<file path="src/rtl/mem_stage_if.sv">
// Data-memory request/response channel between the MEM stage (master) and memory (slave).
interface mem_stage_if #(
    parameter int DATA_W = 16
);
    logic              dmem_req;
    logic              dmem_we;
    logic [DATA_W-1:0] dmem_addr;
    logic [DATA_W-1:0] dmem_wdata;
    logic [DATA_W-1:0] dmem_rdata;
    logic              dmem_ready;

    modport master (
        output dmem_req, dmem_we, dmem_addr, dmem_wdata,
        input  dmem_rdata, dmem_ready
    );
    modport slave (
        input  dmem_req, dmem_we, dmem_addr, dmem_wdata,
        output dmem_rdata, dmem_ready
    );
endinterface

</file>
<file path="src/rtl/mem_stage.sv">
// microRISC memory-access stage: EX/MEM and MEM/WB registers, data-memory handshake,
// upstream stall generation and the two forwarding sources for the execute stage.
module mem_stage #(
    parameter int DATA_W  = 16,
    parameter int RADDR_W = 3
) (
    input  logic               clk,
    input  logic               rst_n,
    input  logic               ex_valid,
    input  logic [DATA_W-1:0]  ex_alu_result,
    input  logic [DATA_W-1:0]  ex_store_data,
    input  logic [RADDR_W-1:0] ex_write_reg_addr,
    input  logic               ex_reg_write,
    input  logic               ex_mem_read,
    input  logic               ex_mem_write,
    input  logic               ex_mem_to_reg,
    output logic               mem_stall,
    mem_stage_if.master        dmem,
    output logic [DATA_W-1:0]  mem_forward_data,
    output logic [RADDR_W-1:0] mem_write_reg_addr,
    output logic               mem_reg_write,
    output logic               wb_valid,
    output logic               wb_reg_write,
    output logic [RADDR_W-1:0] wb_write_reg_addr,
    output logic [DATA_W-1:0]  wb_write_data,
    output logic [DATA_W-1:0]  wb_forward_data,
    output logic [15:0]        stall_count
);
    typedef struct packed {
        logic               valid;
        logic [DATA_W-1:0]  alu_result;
        logic [DATA_W-1:0]  store_data;
        logic [RADDR_W-1:0] write_reg_addr;
        logic               reg_write;
        logic               mem_read;
        logic               mem_write;
        logic               mem_to_reg;
    } exmem_t;

    typedef enum logic {IDLE, BUSY} state_t;

    exmem_t            ex_in, m;
    state_t            state, state_nxt;
    logic              m_op;
    logic [DATA_W-1:0] wb_data_nxt;

    assign ex_in = '{valid: ex_valid, alu_result: ex_alu_result, store_data: ex_store_data,
                     write_reg_addr: ex_write_reg_addr, reg_write: ex_reg_write,
                     mem_read: ex_mem_read, mem_write: ex_mem_write, mem_to_reg: ex_mem_to_reg};

    // Read wins when both read and write are set, so a malformed op is never a store.
    assign m_op            = m.valid & (m.mem_read | m.mem_write);
    assign mem_stall       = m_op & ~dmem.dmem_ready;
    assign dmem.dmem_req   = m_op;
    assign dmem.dmem_we    = m.mem_write & ~m.mem_read;
    assign dmem.dmem_addr  = m.alu_result;
    assign dmem.dmem_wdata = m.store_data;

    assign mem_forward_data   = m.alu_result;
    assign mem_write_reg_addr = m.write_reg_addr;
    assign mem_reg_write      = m.valid & m.reg_write & ~m.mem_read;
    assign wb_forward_data    = wb_write_data;

    assign wb_data_nxt = (m.mem_read && m.mem_to_reg) ? dmem.dmem_rdata : m.alu_result;

    always_ff @(posedge clk or negedge rst_n) begin
        if (!rst_n)         m <= '0;
        else if (!mem_stall) m <= ex_in;
    end

    // A stalled cycle injects a bubble into WB but leaves the data fields alone.
    always_ff @(posedge clk or negedge rst_n) begin
        if (!rst_n) begin
            wb_valid          <= 1'b0;
            wb_reg_write      <= 1'b0;
            wb_write_reg_addr <= '0;
            wb_write_data     <= '0;
        end else if (mem_stall) begin
            wb_valid          <= 1'b0;
            wb_reg_write      <= 1'b0;
        end else begin
            wb_valid          <= m.valid;
            wb_reg_write      <= m.valid & m.reg_write;
            wb_write_reg_addr <= m.write_reg_addr;
            wb_write_data     <= wb_data_nxt;
        end
    end

    always_ff @(posedge clk or negedge rst_n) begin
        if (!rst_n) state <= IDLE;
        else        state <= state_nxt;
    end

    always_comb begin
        state_nxt = state;
        case (state)
            IDLE:    if (m_op && !dmem.dmem_ready) state_nxt = BUSY;
            BUSY:    if (dmem.dmem_ready)          state_nxt = IDLE;
            default: state_nxt = IDLE;
        endcase
    end

    always_ff @(posedge clk or negedge rst_n) begin
        if (!rst_n)                          stall_count <= '0;
        else if (mem_stall && stall_count != 16'hFFFF) stall_count <= stall_count + 16'd1;
    end

    // BUSY always means the request held in EX/MEM is still outstanding.
    busy_has_op: assert property (@(posedge clk) disable iff (!rst_n) (state == BUSY) |-> m_op);
endmodule

</file>
<file path="src/flat_wrapper.sv">
// flat-port wrapper written by rule: the top's interface ports become plain ports
module mem_stage_flat 
#(
    parameter int DATA_W  = 16,
    parameter int RADDR_W = 3
)
  (clk, rst_n, ex_valid, ex_alu_result, ex_store_data, ex_write_reg_addr, ex_reg_write, ex_mem_read, ex_mem_write, ex_mem_to_reg, mem_stall, mem_forward_data, mem_write_reg_addr, mem_reg_write, wb_valid, wb_reg_write, wb_write_reg_addr, wb_write_data, wb_forward_data, stall_count, dmem_dmem_req, dmem_dmem_we, dmem_dmem_addr, dmem_dmem_wdata, dmem_dmem_rdata, dmem_dmem_ready);
  mem_stage_if #(.DATA_W(DATA_W)) dmem_i ();
  input  logic clk;
  input  logic rst_n;
  input  logic ex_valid;
  input  logic [DATA_W-1:0] ex_alu_result;
  input  logic [DATA_W-1:0] ex_store_data;
  input  logic [RADDR_W-1:0] ex_write_reg_addr;
  input  logic ex_reg_write;
  input  logic ex_mem_read;
  input  logic ex_mem_write;
  input  logic ex_mem_to_reg;
  output logic mem_stall;
  output logic [DATA_W-1:0] mem_forward_data;
  output logic [RADDR_W-1:0] mem_write_reg_addr;
  output logic mem_reg_write;
  output logic wb_valid;
  output logic wb_reg_write;
  output logic [RADDR_W-1:0] wb_write_reg_addr;
  output logic [DATA_W-1:0] wb_write_data;
  output logic [DATA_W-1:0] wb_forward_data;
  output logic [15:0] stall_count;
  output wire logic [$bits(dmem_i.dmem_req)-1:0] dmem_dmem_req;
  output wire logic [$bits(dmem_i.dmem_we)-1:0] dmem_dmem_we;
  output wire logic [$bits(dmem_i.dmem_addr)-1:0] dmem_dmem_addr;
  output wire logic [$bits(dmem_i.dmem_wdata)-1:0] dmem_dmem_wdata;
  input wire logic [$bits(dmem_i.dmem_rdata)-1:0] dmem_dmem_rdata;
  input wire logic [$bits(dmem_i.dmem_ready)-1:0] dmem_dmem_ready;
  assign dmem_dmem_req = dmem_i.dmem_req;
  assign dmem_dmem_we = dmem_i.dmem_we;
  assign dmem_dmem_addr = dmem_i.dmem_addr;
  assign dmem_dmem_wdata = dmem_i.dmem_wdata;
  assign dmem_i.dmem_rdata = dmem_dmem_rdata;
  assign dmem_i.dmem_ready = dmem_dmem_ready;
  mem_stage #(.DATA_W(DATA_W), .RADDR_W(RADDR_W)) u_core (.clk(clk), .rst_n(rst_n), .ex_valid(ex_valid), .ex_alu_result(ex_alu_result), .ex_store_data(ex_store_data), .ex_write_reg_addr(ex_write_reg_addr), .ex_reg_write(ex_reg_write), .ex_mem_read(ex_mem_read), .ex_mem_write(ex_mem_write), .ex_mem_to_reg(ex_mem_to_reg), .mem_stall(mem_stall), .dmem(dmem_i), .mem_forward_data(mem_forward_data), .mem_write_reg_addr(mem_write_reg_addr), .mem_reg_write(mem_reg_write), .wb_valid(wb_valid), .wb_reg_write(wb_reg_write), .wb_write_reg_addr(wb_write_reg_addr), .wb_write_data(wb_write_data), .wb_forward_data(wb_forward_data), .stall_count(stall_count));
endmodule
</file>
<file path="config.mk">
export PLATFORM = ihp-sg13g2
export DESIGN_NAME = mem_stage_flat
export DESIGN_NICKNAME = d
export VERILOG_FILES = /design/src/rtl/mem_stage_if.sv /design/src/rtl/mem_stage.sv /design/src/flat_wrapper.sv
export SDC_FILE = /design/constraint.sdc
export NUM_CORES = 1
export LEC_CHECK = 0
export BUFFER_PORTS_ARGS = -buffer_cell sg13g2_buf_2
export CAP_MARGIN = 20
export CORE_ASPECT_RATIO = 1.25
export CORE_MARGIN = 20
export CORE_UTILIZATION = 35
export CTS_BUF_LIST = sg13g2_buf_4
export CTS_CLUSTER_DIAMETER = 40
export DETAILED_ROUTE_END_ITERATION = 6
export GPL_TIMING_DRIVEN = 0
export PLACE_DENSITY_LB_ADDON = 0.05
export SYNTH_ARGS = -nofsm -noshare
export SYNTH_HDL_FRONTEND = slang
export SYNTH_SLANG_ARGS = --single-unit
</file>
<file path="constraint.sdc">
create_clock -name clk -period 3 [get_ports clk]
set_input_delay 0.15 -clock clk [delete_from_list [all_inputs] [get_ports clk]]
set_output_delay 0.15 -clock clk [all_outputs]
set_load 0.01 [all_outputs]
</file>
# == Yosys cells after proc, flatten, opt, wreduce, memory -nomap -nowiden ==
# Cells that the tools add are included.
# totals
reg_bits,77
latchBits,0
ramBits,0
rom_bits,0
inputBits,59
out_inout_bits,108
mem_count,0
# classes
add_sub_neg,1
mul,0
n_div,0
n_lt_le_gt_ge,0
eq_ne,1
shift,0
muxes,3
n_bitwise,8
reduce_logical,2
# ops
operator,n
$add 16x1->16 const B,1
$mux 16,1
$ne 16x16->1 const B,1
$and 1x1->1,5
$logic_and 1x1->1,2
$mux 1,2
$not 1->1,2
$or 1x1->1,1

# == Depth between registers and ports, before layout ==
# Gate-level depths: netlist of run 1.
# depth
word_depth,4
depth_mapped,6

# == Least setup slack after synthesis of run 1 ==
# Ideal clock, no wire load.
# synth_timing
path_kind,flip-flop to flip-flop
startpoint,register u_core.stall_count[4]
endpoint,register u_core.stall_count[2]
setup_ns,0.119
arrival_ns,0.888
t_required_ns,2.881
setup_slack_ns,1.993
path_stages_with_launch,6
path_buffers,1
period_less_slack_ns,1.007
cell_sequence,dfrbpq_1 > and3_1 > buf_8 > nand4_1 > o21ai_1 > mux2_1
# synth_between
elab_chain_cells,2
# synth_lines
element,line,rtl
from (decl),mem_stage.sv:27,output logic [15:0] stall_count
from (signal assigned),mem_stage.sv:105,else if (mem_stall && stall_count != 16'hFFFF) stall_count <= stall_count + 16'd1;
$ne 16x16->1,mem_stage.sv:105,
$logic_and 1x1->1,mem_stage.sv:105,
# Every way passes these cells.
# A chain may end at the register's enable or synchronous reset.

# == Worst setup path after layout of run 1 ==
# layout_timing
startpoint,register u_core.m[2] (netlist bit)
endpoint,output mem_stall
# layout_between
elab_chain_cells,3
# layout_lines
element,line,rtl
from (decl),mem_stage.sv:42,"exmem_t ex_in, m;"
from (signal assigned),mem_stage.sv:68,else if (!mem_stall) m <= ex_in;
$or 1x1->1,mem_stage.sv:52,assign m_op = m.valid & (m.mem_read | m.mem_write);
$and 1x1->1,mem_stage.sv:52,
$and 1x1->1,mem_stage.sv:53,assign mem_stall = m_op & ~dmem.dmem_ready;
to (decl),flat_wrapper.sv:19,output logic mem_stall;
# Every way passes these cells.

==> flow_summary.toml, run 1 <==
[clocking]
cts.sinks = 77
cts_buffer_depth = 2
cts_max_level = 4
cts_resized = 0
clk_pin_slew_ns = 0.04
hold_buffers = 0
cts_setup_buffers = 0
clock_latency_ns = 0.28
cts_tree = "built"
clockRootBuffer = "buf_4"
cts_inserted_buffers = 17

[placement]
port_buffers = 166
dp_cells = 522
placed_cell_area_um2 = 8129
gp_congestion = 0.5759
dp_hpwl_um = 12580

[critical_path]
cp.arrival_ns = 1.75
end_kind = "output pin"
slowest_delay_ns = 0.25
critPathBufInv = 6
cp_max_fo = 8
cp_top_family = "buffers and inverters"
path_cells = "o21ai_1 > nor2_1 > buf_4 > buf_8 > buf_1 > buf_4 > buf_1 > buf_2"
critical_path_class = "flop to output pin"
slowest_stage = "dfrbpq_1"
critPathRequiredTime_ns = 2.85
cp-start-kind = "flop"

[cells_and_area]
nets = 600
fin_cells = 542
post-route-util_pct = 47.06
finalInstanceArea_um2 = 8392
multiInputGateArea_um2 = 1958
area_growth_pct = 30.28
insertedDiodeCount = 0
fillers = 1106
drive_above_1_share_pct = 35.98
regArea_um2 = 3772

[routing]
wl_metal2_um = 8373
wl_per_cell_um = 28.27
final_antenna_net_count = 0
first_pass_iters = 4
drcViolationCount = 0
wirelength_um = 15320
wl_metal3_um = 6892
via_per_inst = 5.046
drt_iter0_drc = 69
vias = 2735
metal4_length_um = 56

[floorplanning]
dieArea_um2 = 30920
fp.dieW_um = 161.3
rows = 39
taps = 0
die_h_um = 191.7
start_util_pct = 36.12
io_pins = 167
coreArea_um2 = 17830

[run_status]
violations = "max-fanout violations"
status = "complete, but fails checks"

[flow_run]
maxCapViolations = 0

[timing]
rsz0062_at_grt = "false"
period_minus_slack_ns = 1.903
relSlewSlack_pct = 86.41
fmax_mhz = 525.5
setup_violations = 0
drv_fanout = 1
final-max-slew-violation-count = 0
skew_ns = 0.005627
worst_pin_slew_ns = 0.3408
period_share_pct = 63.44
finalHoldViolCount = 0
fin_setup_tns_ns = 0

[global_route]
grt_overflow = 0
grt_max_degree = 17
grt_pass1_wl_um = 22630
grt_pass1_vias = 3035
track_usage_pct = 6.819
antenna_found_initial = 0

[pwr]
p_seq_share_pct = 64.1
p_clk_share_pct = 17.5
finalPower_mw = 2.530
p_comb_share_pct = 18.5
swShare_pct = 20.63
power_switching_mw = 0.5220
peakVddDrop_uv = 2603
powerDensity_nw_per_um2 = 301.5
p_int_mw = 2.008
leakagePower_nw = 630.2

[synthesis]
yosys.area.top_type = "dfrbpq_1"
synth_commonest_cells = "dfrbpq_1, buf_1, mux2_1, nand2_1"
yosysWarningCount = 1
synth-seq-area-share_pct = 58.56
ys_ff_latch = 77
synth_ff_type = "dfrbpq_1"
synth.area.top_cells = "dfrbpq_1, mux2_1, buf_1"
yosysMostFrequentCell = "dfrbpq_1"
synth.avg_cell_area_um2 = 19.46
synth.cell_area_um2 = 6441
syn_inst = 331
syn_nets = 390
synth.top_cell.area_share_pct = 58.56
synth_cell_type_count = 23

[min_path]
hold_path.class = "primary input to flop"
## path summary, 6_finish.rpt
path / from / end / slack, ns / cells after the start
max: u_core.m[2] / mem_stall / 1.10 / 8
min: ex_valid / u_core.m[39] / 0.04 / 2
max reg2reg: u_core.m[2] / u_core.wb_forward_data[12] / 1.45 / 8
min reg2reg: u_core.stall_count[6] / u_core.stall_count[6] / 0.30 / 1
max in group asynchronous: rst_n / u_core.wb_forward_data[11] / 1.93 / 6
min in group asynchronous: rst_n / u_core.wb_forward_data[3] / 0.34 / 3
## layout make-up
| cell class | count | area share (%) |
|---|---|---|
| Buffer | 81 | 8.022 |
| Clock buffer | 17 | 2.941 |
| Clock inverter | 3 | 0.1946 |
| Inverter | 7 | 0.4541 |
| Multi-Input combinational cell | 166 | 23.33 |
| Sequential cell | 77 | 44.95 |
| Timing Repair Buffer | 191 | 20.11 |
## cells in the final DEF, fill, tap and decap left out, drive strengths merged
cell type,netlist,final
nand4,7,7
nand3,6,6
buf,81,289
nor2,5,5
mux2,47,47
nand2,23,23
or2,2,2
xnor2,7,7
and3,2,2
and2,21,21
a22oi,1,1
a21oi,18,18
and4,1,1
dfrbpq,77,77
inv,7,10
nor3,2,2
o21ai,21,21
nor4,1,1
nor2b,2,2
## registers in the layout, indices dropped and copies added, names as in the netlist
name                       flops
u_core.dmem.dmem_addr         16
u_core.dmem.dmem_wdata        16
u_core.m                       5
u_core.mem_write_reg_addr      3
u_core.stall_count            16
u_core.wb_forward_data        16
u_core.wb_reg_write            1
u_core.wb_valid                1
u_core.wb_write_reg_addr       3
## metal layers
metal	vias up	track usage, %	share of wire [%]
Metal1	1535	-	-
Metal2	1192	16.96	55
Metal3	8	11.03	45
Metal4	0	0	0.37
Metal5	-	0	0
## power by group through the flow
stage	sequential, mW	clock [mW]	combinational, mW
final	1.62	0.442	0.467
after global routing	1.64	0.500	0.513
after CTS	1.62	0.464	0.480
after detailed placement	1.64	0	0.478
after global placement	1.64	0	0.462
after floorplan	1.63	0	0.215
## per-stage QoR
stage	hold WS, ns	setup WS, ns
6_report	0.03753	1.097
5_1_grt	0.00004913	0.8726
4_1_cts	0.02040	1.031
3_5_place_dp	0.2857	1.350
3_3_place_gp	0.2826	1.608
2_1_floorplan	0.2470	1.993
## logic make-up after synthesis
group	count (synthesis)	synth area share (%)
xor gates and xnor gates	7	1.577
AOI/OAI and AO/OA	40	5.661
buffers and inverters	88	11.04
and+or+nand+nor	72	9.916
DFF	77	58.56
muxes	47	13.24
(Power assumes the default switching activity.)
==> run 2, diff against run 1 <==
Clock period 3 ns to 1.9 ns, I/O delays scaled along.
==> flow_summary.toml, run 2 (synthesis gave the netlist of run 1 again) <==
[clocking]
cts_tree = "built"
cts_max_level = 4
clock_latency_ns = 0.28
clk_pin_slew_ns = 0.04
cts_inserted_buffers = 17
clockRootBuffer = "buf_4"
cts.sinks = 77
cts_buffer_depth = 2

[min_path]
hp-start = "dmem_dmem_rdata[1]"
min_path_cells = 4
whs_endpoint = "u_core.wb_forward_data[1]"
hold_path.class = "primary input to flop"

[routing]
metal4_length_um = 82
final_antenna_net_count = 0
drcViolationCount = 0
vias = 2909
wl_metal3_um = 6959
via_per_inst = 4.990
drt_iter0_drc = 79
wl_per_cell_um = 27.22
maxUsedRoutingLayer = "Metal4"
wl_metal2_um = 8828
wirelength_um = 15870
first_pass_iters = 4

[floorplanning]
fp.dieW_um = 161.3
coreArea_um2 = 17830
taps = 0
die_h_um = 191.7
io_pins = 167
rows = 39
start_util_pct = 36.12
dieArea_um2 = 30920

[cells_and_area]
drive_above_1_share_pct = 33.79
insertedDiodeCount = 0
area_growth_pct = 40.59
post-route-util_pct = 50.78
fillers = 1048
final_cell_mix = "buf_2, buf_1, dfrbpq_1"
nets = 641
layout_commonest_cell = "buf_2"

[critical_path]
path_cells = "o21ai_1 > nor2_1 > buf_4 > buf_8 > buf_2 > buf_4 > buf_2 > buf_2"
cp-start-kind = "flop"
end_kind = "output pin"
reg2reg_setup_slack_ns = 0.55
cp_max_fo = 8
reg2reg_from = "u_core.m[2]"
critPathMostFrequentCell = "buf_2"
ff2ff_path_depth = 8
critPathBufInv = 6
cp.depth = 8
slowest_delay_ns = 0.25
critPathRequiredTime_ns = 1.80
reg2reg_to = "u_core.wb_forward_data[12]"
cp.arrival_ns = 1.55
slowest_stage = "dfrbpq_1"
cp_top_family = "buffers and inverters"
critical_path_class = "flop to output pin"

[global_route]
track_usage_pct = 7.041
grt_max_degree = 17
grt_pass1_vias = 3209
grt_overflow = 0
antenna_found_initial = 0
grt_pass1_wl_um = 23580

[timing]
rsz0062_at_grt = "false"
skew_ns = 0.005384
relSlewSlack_pct = 86.44
period_minus_slack_ns = 1.641
fmax_mhz = 609.3
fin_setup_tns_ns = 0
drv_fanout = 1
period_share_pct = 86.38
final-max-slew-violation-count = 0
setup_violations = 0
worst_pin_slew_ns = 0.3399
finalHoldViolCount = 0

[flow_run]
maxCapViolations = 0

[pwr]
leakagePower_nw = 606.5
peakVddDrop_uv = 4108
powerDensity_nw_per_um2 = 447.6
finalPower_mw = 4.053

[placement]
port_buffers = 166
gp_congestion = 0.5759
dp_hpwl_um = 12580

[run_status]
status = "complete, but fails checks"
violations = "max-fanout violations"
run 2: changes by cell type in the layout (fill, tap and decap cells not counted):
cell | before | now
dlygate4sd3_1 | 0 | 40
buf_1 | 96 | 95
buf_2 | 167 | 169
run 2: per-layer routing:
layer	vias to the layer above	GRT usage, %
Metal5	-	0
Metal3	16	11.07
Metal2	1276	17.92
Metal4	0	0
Metal1	1617	-
run 2: report_power, final:
group / total [mW] / switching (mW) / internal, mW
clock network: 0.697 / 0.366 / 0.330
registers: 2.56 / 0.118 / 2.44
logic: 0.796 / 0.353 / 0.443
total: 4.05 / 0.837 / 3.22
run 2: tightest hold or removal path: stages:
cell     delay (ns)
buf_2          0.06
and2_1         0.06
a21oi_1        0.04
o21ai_1        0.05
run 2: cell type report:
class                   count  area [um^2]  share of cell area, %
plain buffers              81        673.1                  7.433
clock buffers              17        246.8                  2.725
clock inverters             3        16.33                 0.1803
inverters                   7        38.10                 0.4208
multi-input cells         166         1958                  21.62
flip-flops and latches     77         3772                  41.66
repair buffers            232         2351                  25.97
run 2: worst max-delay path by stage:
stage / start / endpoint / slack (ns)
after global placement: rst_n / u_core.dmem.dmem_wdata[0] / 0.56
after floorplan: u_core.stall_count[4] / u_core.stall_count[2] / 0.89
after CTS: u_core.m[2] / mem_stall / 0.11
final: u_core.m[2] / mem_stall / 0.26
after global routing: u_core.m[2] / mem_stall / 0.06
after detailed placement: u_core.m[2] / mem_stall / 0.31
run 2: through the flow:
stage	std cells	hold WS (ns)	cell area, um^2	setup slack [ns]
2_1_floorplan	331	0.1920	6441	0.8933
3_3_place_gp	497	0.2677	7947	0.5632
3_5_place_dp	522	0.2682	8129	0.3054
4_1_cts	581	0.002621	9030	0.1051
5_1_grt	583	0.03052	9056	0.06312
6_report	583	0.06186	9056	0.2587
run 2: timing repair:
item,CTS,global route
hold endpoints to repair,39,1
pin swaps,0,1
resized for setup,1,1
endpoints found under the setup margin,1,1
hold buffers,39,1
setup buffers,0,1
==> run 3, diff against run 2 <==
Settings changed: CELL_PAD_IN_SITES_DETAIL_PLACEMENT set to 2, CELL_PAD_IN_SITES_GLOBAL_PLACEMENT set to 2, CORE_UTILIZATION 35 to 32.
==> flow_summary.toml, run 3 (synthesis gave the netlist of run 1 again) <==
[clocking]
cts_inserted_buffers = 17
cts_max_level = 4
cts_resized = 0
clockRootBuffer = "buf_4"
cts_setup_buffers = 0
clk_pin_slew_ns = 0.05
cts_buffer_depth = 2
cts.sinks = 77
cts_tree = "built"
hold_buffers = 40
clock_latency_ns = 0.29

[global_route]
track_usage_pct = 7.515
grt_pass1_vias = 3467
grt_pass1_wl_um = 26980
grt_max_degree = 17
antenna_found_initial = 0
grt_overflow = 0

[timing]
fmax_mhz = 625.0
relSlewSlack_pct = 86.10
setup_violations = 0
worst_pin_slew_ns = 0.3485
rsz0062_at_grt = "false"
fin_setup_tns_ns = 0
skew_ns = 0.005816
final-max-slew-violation-count = 0
period_share_pct = 84.21
finalHoldViolCount = 0
period_minus_slack_ns = 1.600
drv_fanout = 1
hold_ws_ns = 0.04559
setup_ws_ns = 0.3000

[floorplanning]
io_pins = 167
start_util_pct = 32.80
dieArea_um2 = 33150
taps = 0
die_h_um = 198.6
coreArea_um2 = 19640
fp.dieW_um = 166.9
rows = 41

[routing]
first_pass_iters = 4
via_per_inst = 5.190
wl_per_cell_um = 31.34
vias = 3010
wirelength_um = 18180
final_antenna_net_count = 0
drt_iter0_drc = 156
drcViolationCount = 0

[pwr]
finalPower_mw = 4.074
leakagePower_nw = 712.5
powerDensity_nw_per_um2 = 451.1
peakVddDrop_uv = 4823

[run_status]
violations = "max-fanout violations"
status = "complete, but fails checks"

[cells_and_area]
nets = 638
layout_commonest_cell = "buf_2"
fillers = 1267
final_cell_mix = "buf_2, buf_1, dfrbpq_1"
post-route-util_pct = 45.98
area_growth_pct = 40.20
drive_above_1_share_pct = 33.62
insertedDiodeCount = 0

[placement]
dp_hpwl_um = 14250
gp_congestion = 0.5677
pre_cts_ws_ns = 0.3271
port_buffers = 166

[critical_path]
critical_path_class = "flop to output pin"
ff2ff_path_depth = 8
cp_max_fo = 8
cp.arrival_ns = 1.50
end_kind = "output pin"
reg2reg_to = "u_core.wb_forward_data[13]"
critPathRequiredTime_ns = 1.80
reg2reg_from = "u_core.m[2]"
cp-start-kind = "flop"
reg2reg_setup_slack_ns = 0.36

[min_path]
hold_path.class = "primary input to flop"
hp-start = "dmem_dmem_rdata[4]"
min_path_cells = 4
whs_endpoint = "u_core.wb_forward_data[4]"

[flow_run]
maxCapViolations = 0
==> run 3: cell count changes in the layout (fill, tap and decap cells not counted) <==
cell   delta
buf_2     -2
buf_1     -1
==> run 3: cell type report <==
class / count / area (um^2) / share of cell area [%]
Clock inverter: 3 / 16.33 / 0.1808
Sequential cell: 77 / 3772 / 41.77
Buffer: 81 / 673.1 / 7.454
Multi-Input combinational cell: 166 / 1958 / 21.68
Inverter: 7 / 38.10 / 0.4219
Clock buffer: 17 / 246.8 / 2.733
Timing Repair Buffer: 229 / 2326 / 25.76
==> run 3: worst max path at each step <==
stage                                startpoint  cells after the start                          to
after global routing                u_core.m[2]                      7                   mem_stall
after CTS                           u_core.m[2]                      7                   mem_stall
after floorplan           u_core.stall_count[4]                      5       u_core.stall_count[2]
after detailed placement            u_core.m[2]                      8  u_core.wb_forward_data[13]
final                               u_core.m[2]                      7                   mem_stall
after global placement                    rst_n                      1    u_core.dmem.dmem_addr[6]
==> run 3: where the power goes <==
group	internal, mW	switching (mW)
Clock	0.330	0.367
Combinational	0.441	0.371
Sequential	2.44	0.121
==> run 3: through the flow <==
step	instance area, um^2	cells
finish	9030	580
global route	9030	580
CTS	9030	580
detailed placement	8114	520
global placement	7947	497
floorplan	6441	331
==> run 3: per-layer routing <==
layer,up-vias,track usage [%],wire (um)
Metal1,1603,-,-
Metal2,1401,19.31,10020
Metal3,6,11.69,8123
Metal5,-,0,0
Metal4,0,0,35
==> run 3: worst max-delay path, stage by stage, from the launching register on <==
cell	delay, ns
dfrbpq_1	0.24
o21ai_1	0.19
nor2_1	0.09
buf_4	0.14
buf_8	0.08
buf_1	0.21
buf_4	0.17
buf_2	0.09
